### src/rtl/result_tx_sequencer.sv
// Frames one {opcode, 16-bit result} request as HEADER/opcode/result_hi/result_lo[/xor] bytes
// and hands them one at a time to the shared UART transmitter, watching its busy flag.
module result_tx_sequencer #(
    parameter logic [7:0]  HEADER         = 8'hA5,
    parameter bit          CSUM_EN        = 1'b1,
    parameter int unsigned ACCEPT_TIMEOUT = 16      // legal range 2..255
) (
    input  logic        clock,
    input  logic        reset,
    input  logic        req_valid,
    output logic        req_ready,
    input  logic [2:0]  req_opcode,
    input  logic [15:0] req_result,
    output logic        uart_start,
    output logic [7:0]  uart_data,
    input  logic        uart_busy,
    output logic        frame_done,
    output logic        err_timeout,
    output logic [7:0]  frame_count
);

    typedef enum logic [2:0] {
        IDLE,
        START,
        WAIT_ACC,
        WAIT_DONE,
        DONE
    } state_t;

    localparam logic [2:0] LAST_IDX     = CSUM_EN ? 3'd4 : 3'd3;
    localparam logic [7:0] TIMEOUT_LAST = 8'(ACCEPT_TIMEOUT - 1);

    state_t      state;
    logic [2:0]  idx;
    logic [7:0]  wait_cnt;
    logic [2:0]  opcode_q;
    logic [15:0] result_q;
    logic [7:0]  cur_byte;

    // Byte selected by the current index; the checksum is rebuilt from the latched request.
    always_comb begin
        cur_byte = HEADER;
        case (idx)
            3'd0:    cur_byte = HEADER;
            3'd1:    cur_byte = {5'b0, opcode_q};
            3'd2:    cur_byte = result_q[15:8];
            3'd3:    cur_byte = result_q[7:0];
            default: cur_byte = HEADER ^ {5'b0, opcode_q} ^ result_q[15:8] ^ result_q[7:0];
        endcase
    end

    always_ff @(posedge clock or posedge reset) begin
        if (reset) begin
            state       <= IDLE;
            req_ready   <= 1'b1;
            uart_start  <= 1'b0;
            uart_data   <= 8'h00;
            frame_done  <= 1'b0;
            err_timeout <= 1'b0;
            frame_count <= 8'h00;
            idx         <= 3'd0;
            wait_cnt    <= 8'h00;
            opcode_q    <= 3'd0;
            result_q    <= 16'h0000;
        end else begin
            // NOTE: pulse outputs default low each cycle; only the branch that fires raises them.
            uart_start <= 1'b0;
            frame_done <= 1'b0;
            case (state)
                IDLE: begin
                    if (req_valid) begin
                        opcode_q    <= req_opcode;
                        result_q    <= req_result;
                        idx         <= 3'd0;
                        err_timeout <= 1'b0;
                        req_ready   <= 1'b0;
                        state       <= START;
                    end
                end
                START: begin
                    if (!uart_busy) begin
                        uart_start <= 1'b1;
                        uart_data  <= cur_byte;
                        wait_cnt   <= 8'h00;
                        state      <= WAIT_ACC;
                    end
                end
                WAIT_ACC: begin
                    if (uart_busy) begin
                        state <= WAIT_DONE;
                    end else if (wait_cnt == TIMEOUT_LAST) begin
                        // Transmitter never took the byte: drop the frame and flag it.
                        err_timeout <= 1'b1;
                        req_ready   <= 1'b1;
                        state       <= IDLE;
                    end else begin
                        wait_cnt <= wait_cnt + 8'd1;
                    end
                end
                WAIT_DONE: begin
                    if (!uart_busy) begin
                        if (idx == LAST_IDX) begin
                            frame_done  <= 1'b1;
                            frame_count <= frame_count + 8'd1;
                            state       <= DONE;
                        end else begin
                            idx   <= idx + 3'd1;
                            state <= START;
                        end
                    end
                end
                DONE: begin
                    req_ready <= 1'b1;
                    state     <= IDLE;
                end
                default: begin
                    req_ready <= 1'b1;
                    state     <= IDLE;
                end
            endcase
        end
    end

endmodule

### config.mk
export PLATFORM = asap7
export DESIGN_NAME = result_tx_sequencer
export DESIGN_NICKNAME = d
export VERILOG_FILES = /design/src/rtl/result_tx_sequencer.sv
export SDC_FILE = /design/constraint.sdc
export NUM_CORES = 1
export LEC_CHECK = 0
export BUFFER_PORTS_ARGS = -buffer_cell BUFx2_ASAP7_75t_R
export CAP_MARGIN = 20
export CORE_ASPECT_RATIO = 0.5
export CORE_MARGIN = 2
export CORE_UTILIZATION = 45
export CORNER = BC
export DETAILED_ROUTE_END_ITERATION = 12
export GPL_ROUTABILITY_DRIVEN = 0
export PLACE_DENSITY = 0.66
export REMOVE_ABC_BUFFERS = 1
export SLEW_MARGIN = 25
export SYNTH_ARGS = -nofsm -noshare
export SYNTH_HDL_FRONTEND = slang
export SYNTH_SLANG_ARGS = --single-unit
### constraint.sdc
# times in ps, capacitances in fF
create_clock -name clock -period 300 [get_ports clock]
set_input_delay 90 -clock clock [delete_from_list [all_inputs] [get_ports clock]]
set_output_delay 90 -clock clock [all_outputs]
set_load 5 [all_outputs]
## After elaboration in Yosys (flattened, before gate mapping)

Index checks and enable logic that the tools add are counted.

| word-level totals | value |
|---|---|
| register bits after elaboration | 53 |
| bits of input ports | 23 |

| cells by class | value |
|---|---|
| eq/ne operators | 16 |
| reduce and logical (&&, ||, !) cells | 14 |
| mux-type cells | 26 |
| bitwise gates (word level) | 5 |
| add/sub/neg operators | 3 |

Operator list:

| kind | count |
|---|---|
| $pmux W8 S4 | 1 |
| $mux W3 | 9 |
| $mux W8 | 3 |
| $reduce_and A4 Y1 | 5 |
| $add A8 B1 Y8 const B | 2 |
| $pmux W8 S2 | 1 |
| $xor A8 B8 Y8 | 2 |
| $ne A2 B2 Y1 const B | 7 |
| $eq A3 B2 Y1 const B | 4 |
| $pmux W3 S4 | 1 |
| $eq A8 B4 Y1 const B | 1 |
| $mux W1 | 8 |
| $eq A3 B1 Y1 const B | 2 |
| $logic_not A3 Y1 | 2 |
| $pmux W3 S2 | 1 |
| $reduce_bool A2 Y1 | 3 |
| $not A2 Y4 | 1 |
| $reduce_and A2 Y1 | 2 |
| $add A3 B1 Y3 const B | 1 |
| $eq A3 B3 Y1 const B | 1 |
| $ne A3 B3 Y1 const B | 1 |
| $pmux W1 S3 | 1 |
| $reduce_and A3 Y1 | 1 |
| $not A1 Y1 | 2 |
| 2 further kinds | 2 |

## Longest topological paths before layout

Gate-level depths: netlist of the first run.

| depth | value |
|---|---|
| depth in word-level cells | 4 |
| mapped depth | 7 |
| depth with buffers taken out | 5 |

## Worst setup path after synthesis of the first run

Ideal clock, no wire load.

| timing path | value |
|---|---|
| kind | input port to flip-flop |
| start | input port uart_busy |
| end | register frame_count[7] |
| slack | 94.2 ps |
| stages | 4 |
| setup time | 14.7 ps |
| path buffers | 1 |
| required time | 285.3 ps |
| arrival time | 191.1 ps |
| path through | OR4x1 > BUFx2 > OR5x1 > XNOR2x2 |

| on the way | value |
|---|---|
| longest elaborated chain between the ends | 2 |

Ends and longest elaborated chain:

| item | line | text |
|---|---|---|
| from (decl) | 16 | `input logic uart_busy,` |
| $not A1 Y1 (no line) | -- |  |
| $reduce_and A3 Y1 (no line) | -- |  |
| to (signal assigned) | 104 | `frame_count <= frame_count + 8'd1;` |
| to (decl) | 19 | `output logic [7:0] frame_count` |

No other way between the ends.
A chain may end at the register's enable or synchronous reset.

## Final worst setup path of the first run

| timing path | value |
|---|---|
| start | register wait_cnt[0] |
| end | register wait_cnt[7] |

| on the way | value |
|---|---|
| longest elaborated chain between the ends | 4 |
| elaborated cells on any way between the ends | 7 |
| classes of those cells | add/sub (1); eq/ne (2); mux (3); reduce/logical (1) |

Ends and longest elaborated chain:

| item | line | text |
|---|---|---|
| from (decl) | 35 | `logic [7:0] wait_cnt;` |
| from (signal assigned) | 97 | `wait_cnt <= wait_cnt + 8'd1;` |
| $add A8 B1 Y8 | 97 |  |
| $mux W8 | 91 | `end else if (wait_cnt == TIMEOUT_LAST) begin` |
| $mux W8 | 89 | `if (uart_busy) begin` |
| $pmux W8 S2 | 69 | `case (state)` |

Parallel ways exist; a longest one is shown, timed or not. The select of a mux whose other input is x is not followed.

==> results of run 1 <==
-- worst register-to-register path, stage by stage (launching register included) --
cell	delay [ps]
DFFASRHQNx1	63
OR4x1	41
OR5x1	51
AOI21x1	29
AO221x2	30
-- registers in the layout, indices dropped and copies added, names as in the netlist, 3 cells and up --
signal and flops:
idx 3, result_q 16, state 3, opcode_q 3
wait_cnt 8, uart_data 8, frame_count 8
-- area by class of cell --
class / instances / area [sq um] / share of cell area
sequential: 53 / 20.09 / 0.4023
multi-input combinational: 181 / 19.77 / 0.3959
timing repair buffer: 48 / 3.645 / 0.07299
tie: 53 / 2.318 / 0.04642
inverter: 40 / 1.823 / 0.03650
tap: 50 / 1.458 / 0.02920
clock buffer: 7 / 0.7582 / 0.01518
clock inverter: 1 / 0.07290 / 0.001460
-- metrics by stage --
stage	utilization	std cells	hold WS, ps	instance area [sq um]	worst slack (ps)
floorplan	-	327	37.24	44.00	51.52
global placement	0.5283	425	38.71	49.11	69.41
detailed placement	0.5283	425	38.73	49.11	66.81
CTS	0.5373	433	38.85	49.94	75.13
global route	0.5373	433	40.15	49.94	67.58
finish	0.5373	433	38.80	49.94	73.58
-- power by group through the flow --
stage	clock network, mW	registers [mW]	logic (mW)
3_5_place_dp	0	0.514	0.660
2_1_floorplan	0	0.497	0.566
5_1_grt	0.156	0.514	0.689
4_1_cts	0.149	0.506	0.661
6_report	0.147	0.505	0.657
3_3_place_gp	0	0.512	0.653
-- cell usage after synthesis, drive strengths merged (5+ instances only) --
master / instances / area share
NAND2: 27 / 0.055
AND2: 12 / 0.024
DFFASRHQN: 53 / 0.47
OR4: 8 / 0.019
XNOR2: 12 / 0.045
AO21: 17 / 0.035
OA211: 5 / 0.014
BUF: 17 / 0.031
AO221: 7 / 0.025
AOI21: 6 / 0.016
NOR2: 8 / 0.016
AND3: 9 / 0.018
INV: 40 / 0.042
AND4: 7 / 0.017
OA21: 23 / 0.055
OR3: 12 / 0.024
XOR2: 6 / 0.022
-- per-layer routing --
layer,track usage,part of all wire,vias to the layer above
M3,0.09826,0.47,178
M1,-,-,1118
M4,0.01854,0.089,33
M7,0,0,-
M2,0.1185,0.39,1583
M5,0.02010,0.049,0
M6,0,0,0
-- worst paths after layout --
path | startpoint | end | slack (ps) | depth (start not counted)
worst max-delay path | wait_cnt[0]$_DFFE_PP0P_ | wait_cnt[7]$_DFFE_PP0P_ | 74 | 4
worst min register to register | uart_data[2]$_DFFE_PP0P_ | uart_data[2]$_DFFE_PP0P_ | 39 | 1
min in group asynchronous | reset | wait_cnt[6]$_DFFE_PP0P_ | 54 | 2
worst max register to register | wait_cnt[0]$_DFFE_PP0P_ | wait_cnt[7]$_DFFE_PP0P_ | 74 | 4
worst min-delay path | uart_data[2]$_DFFE_PP0P_ | uart_data[2]$_DFFE_PP0P_ | 39 | 1
max in group asynchronous | reset | result_q[5]$_DFFE_PP0P_ | 195 | 3
-- cell families after synthesis --
logic type,Yosys count,synth area share
XOR/XNOR,18,0.06703
buffers and inverters,57,0.07346
AND/OR/NAND/NOR,92,0.1987
AO/OA/AOI/OAI,71,0.1933
other,1,0.001016
flip-flops,53,0.4665
==> results.yml, run 1 <==
cts:
  clkLatencyLatePin_ps: 45
  clkTransAtPathRegs_ps: 22
  cts_buffers: 5
  cts_resized: 0
  clockBufferDepth: 2
  cts_tree: "done"
  hold_buffers: 0
  cts_setup_buffers: 0
  cts.sinks: 53
  root_buffer: "BUFx4"
  htreeDepth: 2
floorplanning:
  io_pins: 43
  std_cell_rows: 25
  die_area_sq_um: 194.7
  die_x_microns: 17.84
  initial_utilization: 0.4634
  core_area_sq_um: 92.95
  die_h_microns: 10.92
detailed_routing:
  wl_m2_microns: 322
  wl_per_cell_microns: 1.887
  vias: 2912
  final_antenna_net_count: 0
  m3_length_microns: 381
  drt-initial-drc-count: 71
  dr.pass1.iters: 4
  route.m4.wl_microns: 73
  drcViolationCount: 0
  routed_wl_microns: 817
  via_per_inst: 6.725
timing:
  min_period_ps: 226.4
  period_share: 0.7547
  finalSetupViolCount: 0
  slew_headroom: 0.6510
  fin_skew_ps: 2.817
  maxSlewViolCount: 0
  fmaxAchievable_ghz: 4.416
  worst_slew_pin_slew_ps: 111.7
  rsz0062_at_grt: "false"
  finalHoldViolCount: 0
  tns_ps: 0
synthesis:
  syn_inst: 292
  ys_warn_count: 1
  synth-seq-cells: 53
  post_synth_num_cell_types: 34
  postSynthAreaPerCell_sq_um: 0.1475
  synthArstFlopShare: 1.000
  syn_area_sq_um: 43.07
  synth_flop_cell: "DFFASRHQNx1"
  seq_area_frac_synth: 0.4665
global_route:
  gr-total-overflow: 0
  grt_max_degree: 42
  grt_pass1_wl_microns: 1354
  grt_pass1_vias: 2743
  globalRouteTotalUtil: 0.05220
run_status:
  status: "completed"
worst_setup_path:
  cp_slowest_cell: "DFFASRHQNx1"
  required_ps: 332
  startpoint_type: "flip-flop"
  cp.arrival_ps: 258
  critPathMaxStageDelay_ps: 63
  end_kind: "flip-flop"
  cp_top_family: "simple AND/OR/NAND/NOR gates"
  cp_max_fo: 8
  cp.buffers_inverters: 0
  path_cells: "OR4x1 > OR5x1 > AOI21x1 > AO221x2"
  crit_type: "flip-flop to flip-flop"
power_and_ir_drop:
  sw_frac_of_total: 0.3964
  switchingPower_mw: 0.5188
  finalPower_mw: 1.309
  pwr-share-comb: 0.502
  power_density_nw_per_um2: 26210
  clkPwrFrac: 0.112
  peakVddDrop_uv: 4731
  seq_power_share: 0.386
  total_leakage_power_nw: 24.32
  power.internal_mw: 0.7900
cells_and_area:
  area_growth_pct: 15.95
  mostFrequentLayoutCells: "DFFASRHQNx1, TIEHIx1, BUFx2"
  fillCellCount: 500
  fin_nets: 405
  num_antenna_cells: 0
  drive_above_1_share: 0.3316
flow_run:
  maxCapViolCount: 0
placed_design:
  hpwlAfterDp_microns: 600.4
  io_buffers: 42
min_path:
  hp-class: "flip-flop to flip-flop"
(Power assumes the default switching activity.)
==> run 2, diff against run 1 <==
ABC_AREA = 1   (was unset)
clock period = 210 ps   (was 300 ps; I/O delays follow)
==> results.yml, run 2 <==
run_status:
  status: "completed"
cells_and_area:
  mostFrequentLayoutCells: "DFFASRHQNx1, TIEHIx1, INVx1, NAND2x1"
  area_growth_pct: 17.23
  regMostFlops: "result_q"
  fin_cells: 491
  num_antenna_cells: 0
  drive_above_1_share: 0.2494
  largest_reg_flops: 16
  fin_nets: 463
timing:
  period_share: 0.9657
  fin_skew_ps: 4.336
  worst_slew_pin_slew_ps: 71.54
  fin_ws_ps: 7.194
  fmaxAchievable_ghz: 4.931
  whs_ps: 27.64
  min_period_ps: 202.8
  maxSlewViolCount: 0
  finalHoldViolCount: 0
  tns_ps: 0
  rsz0062_at_grt: "false"
  finalSetupViolCount: 0
  slew_headroom: 0.7764
floorplanning:
  die_area_sq_um: 205.1
  die_h_microns: 11.18
  initial_utilization: 0.4818
  io_pins: 43
  die_x_microns: 18.35
  std_cell_rows: 25
  core_area_sq_um: 96.23
worst_setup_path:
  crit_type: "flip-flop to output port"
  cp_top_family: "flip-flops"
  required_ps: 147
  path_cells: "INVx1 > BUFx2"
  critPathMaxStageDelay_ps: 56
  cp.arrival_ps: 140
  cp.buffers_inverters: 2
  cp_max_fo: 4
  end_kind: "output port"
  cp_slowest_cell: "DFFASRHQNx1"
  startpoint_type: "flip-flop"
synthesis:
  synthTopCellsByArea: "DFFASRHQNx1, NAND2x1, NOR2x1"
  seq_area_frac_synth: 0.4333
  synth_flop_cell: "DFFASRHQNx1"
  synth-seq-cells: 53
  postSynthAreaPerCell_sq_um: 0.1392
  post_synth_num_cell_types: 29
  synth_top_area_frac: 0.4333
  syn_area_sq_um: 46.36
  syn_inst: 333
  synth_most_common_cell: "DFFASRHQNx1"
  synthArstFlopShare: 1.000
  yosys.area.top_type: "DFFASRHQNx1"
  ys_warn_count: 1
  netlist_top_cells_count: "DFFASRHQNx1, INVx1, NAND2x1"
placed_design:
  dp_cells: 482
  hpwlAfterDp_microns: 645.9
  io_buffers: 42
  preCtsSetupSlack_ps: 14.75
detailed_routing:
  drt-initial-drc-count: 22
  drcViolationCount: 0
  dr.pass1.iters: 2
  routed_wl_microns: 814
  wl_per_cell_microns: 1.658
  vias: 3037
  via_per_inst: 6.185
  final_antenna_net_count: 0
cts:
  root_buffer: "BUFx4"
  clkTransAtPathRegs_ps: 24
  clkLatencyLatePin_ps: 45
  cts_buffers: 5
  cts.sinks: 53
  htreeDepth: 2
  cts_tree: "done"
  clockBufferDepth: 2
  hold_buffers: 0
power_and_ir_drop:
  peakVddDrop_uv: 6992
  power_density_nw_per_um2: 33080
  finalPower_mw: 1.798
  total_leakage_power_nw: 26.78
flow_run:
  maxCapViolCount: 0
global_route:
  grt_pass1_vias: 2836
  globalRouteTotalUtil: 0.04913
  grt_max_degree: 25
  gr-total-overflow: 0
  grt_pass1_wl_microns: 1324
min_path:
  hp-class: "input port to flip-flop"
## run 2: changes by cell type in the layout (fill, tap and decap cells not counted), moves of 11 or more
cell     before  now
NAND2x1      27   44
AO21x1       17   28
OA21x2       23   11
OR3x1        12    0
OAI21x1       2   26
NOR2x1        8   42
## run 2: final cells by class
type | count | area, sq um
sequential | 53 | 20.09
clock inverter | 3 | 0.2479
fill | 534 | 41.87
tie | 53 | 2.318
tap | 50 | 1.458
multi-input combinational | 220 | 23.04
clock buffer | 5 | 0.5103
timing repair buffer | 56 | 4.345
inverter | 51 | 2.347
## run 2: path summary, 6_finish.rpt
path                       depth (start not counted)  slack [ps]                         end                  startpoint
setup / recovery                                   2           7              frame_count[6]  frame_count[6]$_DFFE_PP0P_
hold / removal                                     2          28     opcode_q[1]$_DFFE_PP0P_               req_opcode[1]
setup reg to reg                                   6          10  frame_count[1]$_DFFE_PP0P_          idx[1]$_DFFE_PP0P_
hold reg to reg                                    1          39     err_timeout$_DFFE_PP0P_     err_timeout$_DFFE_PP0P_
max in group asynchronous                          3         126    result_q[14]$_DFFE_PP0P_                       reset
min in group asynchronous                          2          30    result_q[15]$_DFFE_PP0P_                       reset
## run 2: cells by family after synthesis
group,after synthesis,share of synthesized area
xor gates and xnor gates,13,0.04497
DFF,53,0.4333
other,1,0.0009434
buffers and inverters,59,0.06887
AOI/OAI and AO/OA,92,0.2173
and+or+nand+nor,115,0.2346
## run 2: routing by layer
metal,track usage,part of all wire,routed length [microns]
M7,0,0,0
M3,0.09594,0.47,379
M4,0.01630,0.070,57
M2,0.1063,0.41,330
M5,0.02100,0.057,46
M6,0,0,0
## run 2: metrics by stage
step | area (sq um) | utilization
after detailed placement | 53.49 | 0.5559
after global placement | 53.49 | 0.5559
after floorplan | 47.78 | -
after global routing | 54.35 | 0.5648
after CTS | 54.25 | 0.5638
final | 54.35 | 0.5648
## run 2: repair_timing
item | 4_1_cts | 5_1_grt
setup buffers | 0 | 1
setup endpoints to repair | 0 | 1
gates resized for setup | 0 | 1
## run 2: where the power goes
part | total, mW | switching (mW) | internal, mW
clock | 0.198 | 0.130 | 0.0672
sequential | 0.636 | 0.122 | 0.514
combinational | 0.965 | 0.553 | 0.412
total | 1.80 | 0.805 | 0.993
